### src/rtl/y_mux_pkg.sv
// Shared definitions for the y_mux_arb arbitrating multiplexer:
// grant-mode encodings and a small index helper.
package y_mux_pkg;

    localparam logic [1:0] MODE_DIRECT = 2'd0;
    localparam logic [1:0] MODE_PRIO   = 2'd1;
    localparam logic [1:0] MODE_RR     = 2'd2;

    // Successor of channel index g in a ring of n channels.
    function automatic int next_idx(input int g, input int n);
        return (g + 1 >= n) ? 0 : g + 1;
    endfunction

endpackage

### src/rtl/y_mux_arb_if.sv
// Producer/consumer bundle of y_mux_arb: NCH input streams, arbitration
// controls and the single merged output stream.
interface y_mux_arb_if #(
    parameter int W   = 32,
    parameter int NCH = 4
);
    localparam int SELW = $clog2(NCH);

    logic [1:0]       mode;
    logic [SELW-1:0]  sel;
    logic [NCH*W-1:0] in_data;
    logic [NCH-1:0]   in_valid;
    logic [NCH-1:0]   in_ready;
    logic [W-1:0]     out_data;
    logic [SELW-1:0]  out_chan;
    logic             out_valid;
    logic             out_ready;

    modport master (
        output mode, sel, in_data, in_valid, out_ready,
        input  in_ready, out_data, out_chan, out_valid
    );

    modport slave (
        input  mode, sel, in_data, in_valid, out_ready,
        output in_ready, out_data, out_chan, out_valid
    );

endinterface

### src/rtl/y_rr_pick.sv
// Rotating priority picker: first requesting channel at or after start,
// wrapping from NCH-1 back to 0.
module y_rr_pick #(
    parameter  int NCH  = 4,
    localparam int SELW = $clog2(NCH)
) (
    input  logic [NCH-1:0]  req,
    input  logic [SELW-1:0] start,
    output logic [SELW-1:0] gnt_idx,
    output logic            gnt_any
);

    logic [NCH-1:0] rot;
    int             off;

    // rot[k] is the request k positions after start.
    always_comb begin
        rot = '0;
        for (int k = 0; k < NCH; k++) begin
            rot[k] = req[(int'(start) + k) % NCH];
        end
    end

    always_comb begin
        gnt_any = 1'b0;
        off     = 0;
        for (int k = NCH - 1; k >= 0; k--) begin
            if (rot[k]) begin
                gnt_any = 1'b1;
                off     = k;
            end
        end
        gnt_idx = SELW'((int'(start) + off) % NCH);
    end

endmodule

### src/rtl/y_mux_arb.sv
// NCH-channel arbitrating multiplexer with a one-entry registered output;
// grant by direct select, fixed priority or round-robin.
module y_mux_arb
    import y_mux_pkg::*;
#(
    parameter int W   = 32,
    parameter int NCH = 4
) (
    input logic         clk,
    input logic         rst_n,
    y_mux_arb_if.slave  bus
);

    localparam int SELW = $clog2(NCH);

    logic [W-1:0]    data_p0;
    logic [SELW-1:0] chan_p0;
    logic            vld_p0;
    logic [SELW-1:0] ptr;

    logic            load_en;
    logic            grant_valid;
    logic            xfer;
    logic [SELW-1:0] g;
    logic [SELW:0]   sel_ext;
    logic [SELW-1:0] prio_idx;
    logic            prio_any;
    logic [SELW-1:0] rr_idx;
    logic            rr_any;

    y_rr_pick #(.NCH(NCH)) u_prio (
        .req     (bus.in_valid),
        .start   ('0),
        .gnt_idx (prio_idx),
        .gnt_any (prio_any)
    );

    y_rr_pick #(.NCH(NCH)) u_rr (
        .req     (bus.in_valid),
        .start   (ptr),
        .gnt_idx (rr_idx),
        .gnt_any (rr_any)
    );

    assign sel_ext = {1'b0, bus.sel};
    assign load_en = !vld_p0 || bus.out_ready;

    // Mode mux: modes 2 and 3 both select round-robin.
    always_comb begin
        g           = '0;
        grant_valid = 1'b0;
        case (bus.mode)
            MODE_DIRECT: begin
                g           = bus.sel;
                grant_valid = (sel_ext < (SELW + 1)'(NCH)) && bus.in_valid[bus.sel];
            end
            MODE_PRIO: begin
                g           = prio_idx;
                grant_valid = prio_any;
            end
            default: begin
                g           = rr_idx;
                grant_valid = rr_any;
            end
        endcase
    end

    assign xfer = load_en && grant_valid;

    always_comb begin
        bus.in_ready = '0;
        if (rst_n && xfer) begin
            bus.in_ready[g] = 1'b1;
        end
    end

    // Output register stage; ptr advances past whichever channel transferred.
    always_ff @(posedge clk or negedge rst_n) begin
        if (!rst_n) begin
            vld_p0  <= 1'b0;
            data_p0 <= '0;
            chan_p0 <= '0;
            ptr     <= '0;
        end else if (xfer) begin
            vld_p0  <= 1'b1;
            data_p0 <= bus.in_data[int'(g)*W +: W];
            chan_p0 <= g;
            ptr     <= SELW'(next_idx(int'(g), NCH));
        end else if (load_en) begin
            vld_p0  <= 1'b0;
        end
    end

    assign bus.out_data  = data_p0;
    assign bus.out_chan  = chan_p0;
    assign bus.out_valid = vld_p0;

endmodule

### src/flat_wrapper.sv
// flat-port wrapper written by rule: the top's interface ports become plain ports
module y_mux_arb_flat import y_mux_pkg::*;
#(
    parameter int W   = 32,
    parameter int NCH = 4
)
  (clk, rst_n, bus_mode, bus_sel, bus_in_data, bus_in_valid, bus_out_ready, bus_in_ready, bus_out_data, bus_out_chan, bus_out_valid);
  y_mux_arb_if #(.W(W), .NCH(NCH)) bus_i ();
  input logic clk;
  input logic rst_n;
  input wire logic [$bits(bus_i.mode)-1:0] bus_mode;
  input wire logic [$bits(bus_i.sel)-1:0] bus_sel;
  input wire logic [$bits(bus_i.in_data)-1:0] bus_in_data;
  input wire logic [$bits(bus_i.in_valid)-1:0] bus_in_valid;
  input wire logic [$bits(bus_i.out_ready)-1:0] bus_out_ready;
  output wire logic [$bits(bus_i.in_ready)-1:0] bus_in_ready;
  output wire logic [$bits(bus_i.out_data)-1:0] bus_out_data;
  output wire logic [$bits(bus_i.out_chan)-1:0] bus_out_chan;
  output wire logic [$bits(bus_i.out_valid)-1:0] bus_out_valid;
  assign bus_i.mode = bus_mode;
  assign bus_i.sel = bus_sel;
  assign bus_i.in_data = bus_in_data;
  assign bus_i.in_valid = bus_in_valid;
  assign bus_i.out_ready = bus_out_ready;
  assign bus_in_ready = bus_i.in_ready;
  assign bus_out_data = bus_i.out_data;
  assign bus_out_chan = bus_i.out_chan;
  assign bus_out_valid = bus_i.out_valid;
  y_mux_arb #(.W(W), .NCH(NCH)) u_core (.clk(clk), .rst_n(rst_n), .bus(bus_i));
endmodule
### config.mk
export PLATFORM = asap7
export DESIGN_NAME = y_mux_arb_flat
export DESIGN_NICKNAME = d
export VERILOG_FILES = /design/src/rtl/y_mux_pkg.sv /design/src/rtl/y_mux_arb_if.sv /design/src/rtl/y_rr_pick.sv /design/src/rtl/y_mux_arb.sv /design/src/flat_wrapper.sv
export SDC_FILE = /design/constraint.sdc
export NUM_CORES = 1
export LEC_CHECK = 0
export BUFFER_PORTS_ARGS = -buffer_cell BUFx2_ASAP7_75t_R
export CORE_MARGIN = 1
export CORE_UTILIZATION = 45
export CORNER = TC
export CTS_CLUSTER_DIAMETER = 8
export DETAILED_ROUTE_END_ITERATION = 16
export GPL_ROUTABILITY_DRIVEN = 0
export PLACE_DENSITY = 0.79
export SLEW_MARGIN = 0
export SYNTH_ARGS = -nofsm -noshare
export SYNTH_HDL_FRONTEND = slang
export SYNTH_SLANG_ARGS = --single-unit
export TNS_END_PERCENT = 1
### constraint.sdc
# times in ps, capacitances in fF
create_clock -name clk -period 340 [get_ports clk]
set_input_delay 68 -clock clk [delete_from_list [all_inputs] [get_ports clk]]
set_output_delay 68 -clock clk [all_outputs]
set_load 5 [all_outputs]
# Yosys cells after proc, flatten, opt, wreduce, memory -nomap -nowiden
# Index checks and enable logic that the tools add are counted.
[word_totals]
ff_bits = 37
word_cells = 71
inputBits = 139
out_inout_bits = 39
[op_classes]
shift = 1
muxes = 37
bitwise_logic = 3
n_reduce_logical = 11
eq_ne = 1
magnitude_cmp = 9
addsub = 5
[op_table]
columns = ["operator", "count"]
rows = [
  ["$shiftx 128x8->32", 1],
  ["$mux 1", 19],
  ["$mux 2", 9],
  ["$lt 2x3->1 const B", 4],
  ["$lt 3x4->1 const B", 3],
  ["$bmux 1 s2", 5],
  ["$reduce_or 2->1", 3],
  ["$add 2x2->2 const B", 2],
  ["$logic_and 1x1->1", 4],
  ["$mux 4", 1],
  ["$pmux 2 s2", 1],
  ["$add 2x1->3 const B", 1],
  ["$and 1x1->1 const A", 3],
  ["$ge 3x3->1 const B", 1],
  ["$add 2x1->2 const B", 1],
  ["$add 2x2->2", 1],
  ["$demux 1 s2", 1],
  ["$eq 2x1->1 const B", 1],
  ["$ge 2x1->1 const B", 1],
  ["$logic_not 2->1", 1],
  ["$pmux 1 s2", 1],
  ["$reduce_bool 2->1", 1],
  ["$logic_not 1->1", 1],
  ["$logic_or 1x1->1", 1],
]

# Logic depth before layout (Yosys ltp)
# Gate-level depths: netlist of the first run.
[logic_depth]
word_depth = 17
mapped_depth = 11
ltp_nobuf = 7

# Cells and area by module
# Synthesis of the first run repeated with hierarchy kept, for this count alone.
[unflattened]
hier_cells = 519
hier_area_um2 = 59.836
[by_module_without_submodules]
columns = ["mod", "seq_area_each_um2", "area_each_um2", "cells_each", "n_inst"]
rows = [
  ["y_mux_arb", 14.026, 56.833, 487, 1],
  ["y_rr_pick", 0.000, 1.502, 16, 2],
]

# Worst setup path after synthesis of the first run
# OpenSTA, ideal clock, no wires.
[synth_path]
path_type = "input -> output"
from = "input port bus_in_valid[2]"
to = "output port bus_in_ready[0]"
slack_ps = -45.9
n_path_buf = 3
cell_stages = 9
required_time_ps = 272.0
arrival_ps = 317.9
cell_sequence = "BUFx3 > NOR2x1 > OR4x1 > AND4x2 > BUFx6f > NAND3x2 > BUFx12f > AND3x1 > AND4x1"
[synth_between]
elab_chain_cells = 14
elab_cells_between_ends = 39
cone_classes = "1 x add/sub; 2 x order compare; 32 x mux; 4 x reduce/logical"
[synth_rtl]
columns = ["item", "line", "text"]
rows = [
  ["start, declared", "flat_wrapper.sv:14", "input wire logic [$bits(bus_i.in_valid)-1:0] bus_in_valid;"],
  ["$bmux 1 s2", "y_rr_pick.sv:20", "rot[k] = req[(int'(start) + k) % NCH];"],
  ["$mux 1 (implied by the code) (2 in a row)", "y_rr_pick.sv:20", ""],
  ["$mux 2 (4 in a row)", "y_rr_pick.sv:28", "if (rot[k]) begin"],
  ["$add 2x2->2", "y_rr_pick.sv:33", "gnt_idx = SELW'((int'(start) + off) % NCH);"],
  ["$pmux 2 s2", "y_mux_arb.sv:52", "case (bus.mode)"],
  ["$lt 2x3->1 (implied by the code) or $ge 2x1->1 (tied branches)", "y_mux_arb.sv:73", "bus.in_ready[g] = 1'b1;"],
  ["$logic_and 1x1->1 (implied by the code)", "y_mux_arb.sv:73", ""],
  ["$mux 1 (implied by the code)", "y_mux_arb.sv:73", ""],
  ["$demux 1 s2", "y_mux_arb.sv:73", ""],
  ["$mux 4 (*)", "y_mux_arb.sv:72", "if (rst_n && xfer) begin"],
  ["end, declared", "flat_wrapper.sv:16", "output wire logic [$bits(bus_i.in_ready)-1:0] bus_in_ready;"],
]
# Every way passes the cells marked *; elsewhere a longest branch is shown, timed or not. The select of a mux whose other input is x is not followed.

# Worst setup path in the final report of the first run
[layout_path]
from = "register u_core.ptr[0]"
to = "output port bus_in_ready[0]"
[layout_between]
elab_chain_cells = 15
elab_cells_between_ends = 33
cone_classes = "4 x add/sub; 2 x order compare; 24 x mux; 3 x reduce/logical"
[layout_rtl]
columns = ["item", "line", "text"]
rows = [
  ["start, declared", "y_mux_arb.sv:19", "logic [SELW-1:0] ptr;"],
  ["start signal, assigned", "y_mux_arb.sv:88", "ptr <= SELW'(next_idx(int'(g), NCH));"],
  ["$add 2x2->2", "y_rr_pick.sv:20", ""],
  ["$bmux 1 s2", "y_rr_pick.sv:20", ""],
  ["$mux 1 (implied by the code) (2 in a row)", "y_rr_pick.sv:20", ""],
  ["$mux 2 (4 in a row)", "y_rr_pick.sv:28", ""],
  ["$add 2x2->2", "y_rr_pick.sv:33", ""],
  ["$pmux 2 s2", "y_mux_arb.sv:52", ""],
  ["$lt 2x3->1 (implied by the code) or $ge 2x1->1 (tied branches)", "y_mux_arb.sv:73", ""],
  ["$logic_and 1x1->1 (implied by the code)", "y_mux_arb.sv:73", ""],
  ["$mux 1 (implied by the code)", "y_mux_arb.sv:73", ""],
  ["$demux 1 s2", "y_mux_arb.sv:73", ""],
  ["$mux 4 (*)", "y_mux_arb.sv:72", ""],
]
# Marked as above.

==> flow_summary.ini, run 1 <==
[power]
p_leak_nw = 53.52
vdd_drop_max_uv = 5452
cellPowerDensity_nw_per_um2 = 13110
power_mw = 0.9192

[sta]
rsz0062_at_grt = yes
fmaxAchievable_mhz = 2452
worstMarginPinSlew_ps = 90.63
fin_skew_ps = 2.609
setup_viol = 36
hold_viol = 0
slew_viol_final = 0
period_share_pct = 120.0
fin_ws_ps = -67.91
maxSlewHeadroom_pct = 71.68
finalCriticalPeriod_ps = 407.9

[outcome]
status = finished, violations left
failed_checks = negative setup slack

[clocking]
clk-insertion-delay-late_ps = 55
htreeDepth = 2
numCtsBuffers = 5
postCtsHoldBufs = 0
clkTransAtPathRegs_ps = 22
clkSinkCount = 37
cts_root_buf = BUFx4
cts_tree = built
clockBufferDepth = 2

[cells_and_area]
drive_gt1_share_pct = 52.06
post-route-util_pct = 62.58
synthToLayoutAreaGrowth_pct = 36.63
num-fill-cells = 636
fin_nets = 768
diodes = 0

[yosys]
syn-mean-instance-area_um2 = 0.1239
synth_ff_type = DFFASRHQNx1
synthArstFlopShare_pct = 100.0
ys_seq_elements = 37
synth_area_um2 = 51.31
synthCells = 414
seq_area_frac_synth_pct = 27.34
yosysUniqueCellTypes = 31
ys.warnings.count = 1

[grt]
grt_pass1_wl_um = 2324
gr-total-overflow = 0
grt_pass1_vias = 4878
grt_max_degree = 58
grt_usage_pct = 10.89

[critical_path]
crit_chain = BUFx6f, OR4x1, AND4x2, AO21x2, AND3x4, AND4x2, BUFx6f
path_buf_inv = 2
required_ps = 272
end_kind = output port
critPathMaxStageDelay_ps = 74
crit_slowest_cell = DFFASRHQNx1
crit_fanout = 6
path_class = reg -> out
cp-start-kind = flip-flop
cp.arrival_ps = 340
critical-path-top-delay-family = simple AND/OR/NAND/NOR gates

[routing]
detail-route-antenna-nets = 0
routed_wl_um = 1487
first_iter_violations = 124
drcViolationCount = 0
wire_per_inst_um = 2.100
avgViaCountPerCell = 7.278
vias = 5153
drt-pass1-iter-count = 4

[die]
rows = 39
die_w_um = 12.68
die_area_um2 = 160.7
ios = 178
die_y_um = 12.68
start_util_pct = 45.80
core-area_um2 = 112.0

[flow_run]
drv_cap = 0

[place]
io_buffers = 177
pre_cts_ws_ps = -49.60
dp_hpwl_um = 1164

[min_path]
hold_class = in -> async
cells in the final DEF, fill, tap and decap left out, types with 5 or more instances in the layout:
master         n
AND2x2        38
AND4x1        74
AO211x2        9
AO21x1        68
AO221x1       12
AO221x2       20
BUFx2        174
BUFx3         29
BUFx4          5
BUFx6f        11
DFFASRHQNx1   37
INVx1         41
NAND2x1       15
OA211x2        9
OA21x2         5
OR4x1          6
TIEHIx1       37
routing by layer:
metal  share of wire, %  GRT usage [%]  wire length (µm)
M2                   36          24.69               529
M3                   47          21.87               704
M4                   12          2.699               173
M5                  5.4          3.954                80
M6                    0              0                 0
M7                    0              0                 0
area by class of cell:
cell class	instances	area, µm²	area share (%)
clock buffer	7	0.7582	1.082
clock inverter	1	0.07290	0.1040
inverter	44	2.012	2.870
multi-input combinational	286	31.48	44.90
sequential	37	14.03	20.01
tap	78	2.274	3.245
tie	37	1.618	2.309
timing repair buffer	218	17.86	25.48
Yosys cell counts (3+ instances only):
library cell	n	area share, %
NOR2x1	6	1.0
OR2x2	3	0.51
OA211x2	9	2.0
BUFx3	7	1.2
OR4x1	6	1.2
AO221x1	12	3.4
AND4x1	76	15
AO221x2	20	6.3
BUFx12f	3	1.5
OA21x2	5	0.99
AND2x2	38	6.5
BUFx2	30	4.3
AO21x1	68	12
DFFASRHQNx1	37	27
BUFx6f	5	1.4
AO211x2	9	4.1
NAND2x1	16	2.7
INVx1	43	3.7
AND3x1	5	0.85
final timing paths:
check	start	endpoint	slack (ps)	cells after the start
worst max-delay path	u_core.ptr[0]	bus_in_ready[0]	-68	7
worst min-delay path	rst_n	u_core.bus.out_data[26]	10	1
worst max register to register	u_core.ptr[0]	u_core.bus.out_data[15]	-25	8
worst min register to register	u_core.bus.out_chan[0]	u_core.bus.out_chan[0]	72	2
max in group asynchronous	rst_n	u_core.bus.out_data[8]	255	2
min in group clk	bus_out_ready	u_core.bus.out_valid	39	3
registers in the layout, summed over array words and instances, names as in the netlist:
register              cells
u_core.bus.out_chan       2
u_core.bus.out_valid      1
u_core.ptr                2
u_core.bus.out_data      32
where the power goes:
group	total (mW)	switching, mW	internal (mW)
combinational	0.618	0.321	0.297
clock	0.0834	0.0429	0.0405
sequential	0.218	0.0230	0.195
total	0.919	0.387	0.533
repair_timing:
action / CTS / global route
pin swaps: 9 / 7
setup buffers: 4 / 0
resized for setup: 24 / 0
endpoints found under the setup margin: 36 / 36
gates cloned: 0 / 0
worst register-to-register path: cells and delay by family (launching register included):
kind,cells,stage delay (ps)
AND/OR/NAND/NOR,4,153
AO/OA/AOI/OAI,2,51
buffers and inverters,2,70
flip-flops,1,76
metrics by stage:
stage	cell area, µm²	hold WS [ps]	std cells	setup TNS [ps]
CTS	70.10	9.352	708	-409.5
floorplan	54.06	46.84	450	-102.7
detailed placement	67.96	71.82	696	-1037
global route	70.10	8.213	708	-1041
global placement	67.96	71.02	696	-927.4
finish	70.10	9.658	708	-735.4
cell families after synthesis:
kind of cell / Yosys count / share of synthesized area (%)
simple gates: 155 / 29.61
compound gates: 130 / 30.24
buf+inv: 90 / 12.42
flops: 37 / 27.34
xor+xnor: 1 / 0.3126
other cells: 1 / 0.08525
No activity file was read; power rests on OpenSTA's default activity.
==> inputs of run 2 (changes only) <==
--- a/config.mk
+++ b/config.mk
@@ -5,6 +5,7 @@
 export SDC_FILE = /design/constraint.sdc
 export NUM_CORES = 1
 export LEC_CHECK = 0
+export ABC_AREA = 1
 export BUFFER_PORTS_ARGS = -buffer_cell BUFx2_ASAP7_75t_R
 export CORE_MARGIN = 1
 export CORE_UTILIZATION = 45
@@ -12,7 +13,7 @@
 export CTS_CLUSTER_DIAMETER = 8
 export DETAILED_ROUTE_END_ITERATION = 16
 export GPL_ROUTABILITY_DRIVEN = 0
-export PLACE_DENSITY = 0.79
+export PLACE_DENSITY = 0.78
 export SLEW_MARGIN = 0
 export SYNTH_ARGS = -nofsm -noshare
 export SYNTH_HDL_FRONTEND = slang
==> run 2 against run 1 <==
Net effect:
- the flow still finishes with violations (negative setup slack)
- utilization increased by 2.7 points
- final cell count grew 23%
- clock-buffer cell count unchanged
- clock power increased by 13%
- largest power group unchanged
- synthesized area is 12% higher
- largest cell class unchanged
- highest routed layer unchanged
==> flow_summary.ini, run 2 <==
[sta]
fmaxAchievable_mhz = 2102
fin_skew_ps = 3.298
worstMarginPinSlew_ps = 109.7
period_share_pct = 139.9
rsz0062_at_grt = yes
setup_viol = 41
setup_tns_ps = -3927
hold_viol = 0
maxSlewHeadroom_pct = 65.71
finalCriticalPeriod_ps = 475.7
slew_viol_final = 0
fin_ws_ps = -135.7

[clocking]
htreeDepth = 2
cts_tree = built
cts_root_buf = BUFx4
clkSinkCount = 37
clk-insertion-delay-late_ps = 55
clockBufferDepth = 2
clkTransAtPathRegs_ps = 24
numCtsBuffers = 5

[critical_path]
cp.depth = 12
crit_slowest_cell = DFFASRHQNx1
path_buf_inv = 3
r2r_slack_ps = -106
crit_chain = BUFx6f, XOR2x2, BUFx6f, OAI21x1, NAND2x1, OAI21x1, NAND2x1, NAND2x1, AOI21x1, NOR2x2, AND3x4, BUFx3
cp-start-kind = flip-flop
crit_top_cell = NAND2x1
critPathLaunch = u_core.ptr[0]
critPathMaxStageDelay_ps = 63
cp.arrival_ps = 408
r2r-start = u_core.ptr[0]
crit_fanout = 7
path_class = reg -> out
required_ps = 272
r2r-end = u_core.bus.out_data[5]
end_kind = output port
ff2ff_path_depth = 18
critical-path-top-delay-family = simple AND/OR/NAND/NOR gates
crit_end = bus_in_ready[1]

[grt]
grt_usage_pct = 9.538
gr-total-overflow = 0
grt_pass1_vias = 5041
grt_pass1_wl_um = 2229
grt_max_degree = 36

[yosys]
seq_area_frac_synth_pct = 24.45
synthCells = 526
syn-mean-instance-area_um2 = 0.1090
synthTopCellsByCount = NAND2x1, INVx1, OAI21x1, AND2x2, AOI21x1
ys.warnings.count = 1
yosysTopAreaCell = DFFASRHQNx1
synth_area_um2 = 57.36
synth_top_area_share_pct = 24.45
synth_ff_type = DFFASRHQNx1
ys_seq_elements = 37
synth_area_leaders = DFFASRHQNx1, NAND2x1, OAI21x1
synthArstFlopShare_pct = 100.0
yosysUniqueCellTypes = 23
synth_most_common_cell = NAND2x1

[cells_and_area]
diodes = 0
post-route-util_pct = 65.26
synthToLayoutAreaGrowth_pct = 41.46
final_common_cell = BUFx2
mostFrequentLayoutCells = BUFx2, NAND2x1, INVx1
drive_gt1_share_pct = 41.77
fin_nets = 928
largest_reg_flops = 32

[min_path]
hold_class = in -> async

[routing]
detail-route-antenna-nets = 0
drcViolationCount = 0
drt-pass1-iter-count = 3
wire_per_inst_um = 1.570
first_iter_violations = 52
routed_wl_um = 1369
vias = 4971
avgViaCountPerCell = 5.701

[place]
dp_hpwl_um = 1189
io_buffers = 177

[die]
core-area_um2 = 124.3
die_area_um2 = 176.6
die_w_um = 13.29
start_util_pct = 46.13
die_y_um = 13.29
ios = 178
rows = 41

[outcome]
failed_checks = negative setup slack
status = finished, violations left

[power]
cellPowerDensity_nw_per_um2 = 22050
power_mw = 1.789
p_leak_nw = 61.14
vdd_drop_max_uv = 14890

[flow_run]
drv_cap = 0
run 2: per-stage QoR:
stage / std cells / hold WS, ps / instance area (µm²) / setup WS (ps)
after global routing: 872 / 1.832 / 81.14 / -147.1
after CTS: 868 / 2.606 / 80.34 / -128.2
after floorplan: 562 / 46.84 / 59.97 / -76.78
after global placement: 854 / 65.99 / 77.96 / -76.46
after detailed placement: 854 / 66.62 / 77.96 / -84.15
final: 872 / 3.714 / 81.14 / -135.7
run 2: routing by layer:
metal / GRT usage (%) / routed length (µm) / up-vias
M1: - / - / 2089
M2: 20.17 / 488 / 2506
M3: 19.10 / 638 / 307
M4: 4.811 / 177 / 69
M5: 2.783 / 65 / 0
M6: 0 / 0 / 0
M7: 0 / 0 / -
run 2: where the power goes:
part	total [mW]	switching [mW]	internal, mW
registers	0.250	0.0242	0.226
clock network	0.0942	0.0459	0.0483
logic	1.44	0.851	0.594
run 2: worst min path at each step:
stage                               startpoint                      end  slack (ps)  depth (start not counted)
after detailed placement                 rst_n  u_core.bus.out_data[27]          67                          1
after floorplan                          rst_n   u_core.bus.out_chan[0]          47                          0
after global placement    u_core.bus.out_valid     u_core.bus.out_valid          66                          1
final                                    rst_n   u_core.bus.out_chan[0]           4                          1
after CTS                                rst_n  u_core.bus.out_data[27]           3                          1
after global routing                     rst_n  u_core.bus.out_data[27]           2                          1
run 2: cell type report:
cell class / count / area, µm²
fillers: 643 / 43.20
multi-input cells: 360 / 37.00
repair buffers: 247 / 20.57
flip-flops and latches: 37 / 14.03
inverters: 101 / 4.549
well taps: 82 / 2.391
tie cells: 37 / 1.618
clock buffers: 7 / 0.8602
clock inverters: 1 / 0.1166
run 2: cells by family (layout without fill, tap and decap cells):
kind of cell           count (synthesis)  after routing  share of synthesized area [%]
AO/OA/AOI/OAI                        140            140                          28.09
XOR/XNOR                               2              2                         0.5592
buffers and inverters                128            356                          12.68
flip-flops                            37             37                          24.45
other                                  1             37                        0.07626
AND/OR/NAND/NOR                      218            218                          34.14
run 2: what timing repair did:
item,CTS,global route
hold buffers,0,0
setup buffers,6,4
gates cloned,0,0
gates resized for setup,23,11
pin swaps,9,15
hold endpoints to repair,0,0
endpoints found under the setup margin,41,41
==> inputs of run 3 (changes only) <==
--- a/config.mk
+++ b/config.mk
@@ -13,7 +13,7 @@
 export CTS_CLUSTER_DIAMETER = 8
 export DETAILED_ROUTE_END_ITERATION = 16
 export GPL_ROUTABILITY_DRIVEN = 0
-export PLACE_DENSITY = 0.78
+export PLACE_DENSITY = 0.75
 export SLEW_MARGIN = 0
 export SYNTH_ARGS = -nofsm -noshare
 export SYNTH_HDL_FRONTEND = slang
==> constraint.sdc (replaced) <==
# times in ps, capacitances in fF
create_clock -name clk -period 560 [get_ports clk]
set_input_delay 112 -clock clk [delete_from_list [all_inputs] [get_ports clk]]
set_output_delay 112 -clock clk [all_outputs]
set_load 5 [all_outputs]
==> run 3 against run 2 <==
Net effect:
- the run now ends clean
- global-route usage decreased by 0.56 points
- non-clock buffer count decreased by 54
- total power decreased by 48%
- hold slack improved by 60 ps
- first-iteration DRC count increased by 60%
- wire length decreased by 7.2%
- largest cell class unchanged
- final cell count decreased by 6.2%
- sequential power decreased by 39%
- utilization decreased by 5.8 points
- register-to-register slack improved by 180 ps
- combinational power decreased by 49%
- largest power group unchanged
==> flow_summary.ini, run 3 (synthesized netlist as in run 2, its figures left out) <==
[outcome]
status = finished, final reports clean

[flow_run]
drv_cap = 0

[routing]
m3WireLength_um = 553
wl_m2_um = 465
wire_per_inst_um = 1.553
first_iter_violations = 83
detail-route-antenna-nets = 0
vias = 4744
drt-pass1-iter-count = 2
avgViaCountPerCell = 5.800
wl_m4_um = 178
routed_wl_um = 1270
drcViolationCount = 0

[cells_and_area]
diodes = 0
largest_reg_flops = 32
drive_gt1_share_pct = 35.60
final_area_um2 = 73.92
synthToLayoutAreaGrowth_pct = 28.88
fin_nets = 874
mostFrequentLayoutCells = BUFx2, NAND2x1, INVx1
final_common_cell = BUFx2

[die]
die_area_um2 = 176.6
die_y_um = 13.29
core-area_um2 = 124.3
die_w_um = 13.29
ios = 178
start_util_pct = 46.13
rows = 41

[grt]
grt_usage_pct = 8.979
grt_max_degree = 67
grt_pass1_wl_um = 2110
grt_pass1_vias = 4715
gr-total-overflow = 0

[sta]
period_share_pct = 95.77
rsz0062_at_grt = no
maxSlewHeadroom_pct = 40.45
fin_skew_ps = 2.533
setup_tns_ps = 0
setup_viol = 0
fmaxAchievable_mhz = 1865
hold_viol = 0
finalCriticalPeriod_ps = 536.3
worstMarginPinSlew_ps = 190.5
slew_viol_final = 0

[critical_path]
crit_end = bus_in_ready[1]
cp-start-kind = flip-flop
critical-path-top-delay-family = simple AND/OR/NAND/NOR gates
cp.depth = 12
end_kind = output port
crit_slowest_cell = DFFASRHQNx1
critPathLaunch = u_core.ptr[0]
path_buf_inv = 3
r2r-start = u_core.ptr[0]
path_class = reg -> out
ff2ff_path_depth = 13
crit_fanout = 15
r2r-end = u_core.bus.out_data[30]
required_ps = 448
crit_chain = BUFx5, XOR2x2, BUFx3, OAI21x1, NAND2x1, NOR2x2, AND3x1, NOR2x1, OAI21x1, NOR2x1, AND3x1, BUFx2
critPathMaxStageDelay_ps = 57
r2r_slack_ps = 73
cp.arrival_ps = 424

[clocking]
numCtsBuffers = 5
cts_tree = built
cts_root_buf = BUFx4
clkTransAtPathRegs_ps = 21
clk-insertion-delay-late_ps = 55
htreeDepth = 2
clkSinkCount = 37
clockBufferDepth = 2

[place]
place_area_um2 = 72.51
dp_hpwl_um = 1091
io_buffers = 177

[min_path]
hold_class = reg -> reg

[power]
p_leak_nw = 51.00
cellPowerDensity_nw_per_um2 = 12660
vdd_drop_max_uv = 14140
[run 3: cell types whose count changed in the layout (fill, tap and decap cells not counted), sizes merged]
cell	delta
BUF	-55
INV	+1
[run 3: worst reg2reg max path, stage delays in order (launching register included)]
cell and delay [ps]:
DFFASRHQNx1 57, BUFx5 39, XOR2x2 54, BUFx3 25
OAI21x1 11, NAND2x1 26, NOR2x2 22, AND3x1 23
NOR2x1 13, OAI21x1 21, BUFx6f 43, NOR2x2 90
NAND2x1 29, NAND2x1 18
[run 3: worst min-delay path by stage]
stage | start | end | slack [ps] | depth (start not counted)
6_report | u_core.bus.out_valid | u_core.bus.out_valid | 64 | 1
5_1_grt | bus_out_ready | u_core.bus.out_valid | 65 | 2
4_1_cts | u_core.bus.out_valid | u_core.bus.out_valid | 64 | 1
3_5_place_dp | u_core.bus.out_valid | u_core.bus.out_valid | 65 | 1
3_3_place_gp | u_core.bus.out_valid | u_core.bus.out_valid | 63 | 1
2_1_floorplan | u_core.bus.out_valid | u_core.bus.out_valid | 61 | 1
[run 3: where the power goes]
group          total (mW)  leakage [nW]  internal [mW]  switching (mW)
registers           0.153          6.40          0.137          0.0156
logic               0.732          43.6          0.257           0.475
clock network      0.0506          1.01         0.0237          0.0270
[run 3: metrics by stage]
step | worst slack (ps) | power [mW] | hold WS (ps) | util (%) | std cells
floorplan | 51.65 | 0.7910 | 61.19 | - | 562
global placement | 48.39 | 0.8678 | 63.06 | 58.31 | 804
detailed placement | 42.32 | 0.8776 | 64.77 | 58.31 | 804
CTS | 10.78 | 0.9283 | 64.13 | 58.99 | 812
global route | 4.462 | 0.9818 | 64.63 | 59.45 | 818
finish | 23.70 | 0.9357 | 63.52 | 59.45 | 818
[run 3: what timing repair did]
item / in CTS / in global routing
setup buffers: 0 / 6
setup endpoints to repair: 0 / 4
hold endpoints to repair: 0 / 0
resized for setup: 0 / 3
hold buffers: 0 / 0
[run 3: layout make-up]
cell class	instances	area (µm²)
Tie cell	37	1.618
Inverter	101	4.520
Multi-Input combinational cell	360	36.01
Tap cell	82	2.391
Fill cell	702	50.42
Timing Repair Buffer	193	14.51
Clock buffer	6	0.6853
Clock inverter	2	0.1604
Sequential cell	37	14.03
[run 3: per-layer routing]
layer | up-vias | global-route usage [%] | share of wire [%]
M7 | - | 0 | 0
M1 | 1981 | - | -
M5 | 0 | 3.409 | 5.7
M4 | 72 | 5.303 | 14
M2 | 2368 | 19.45 | 37
M6 | 0 | 0 | 0
M3 | 323 | 16.42 | 44
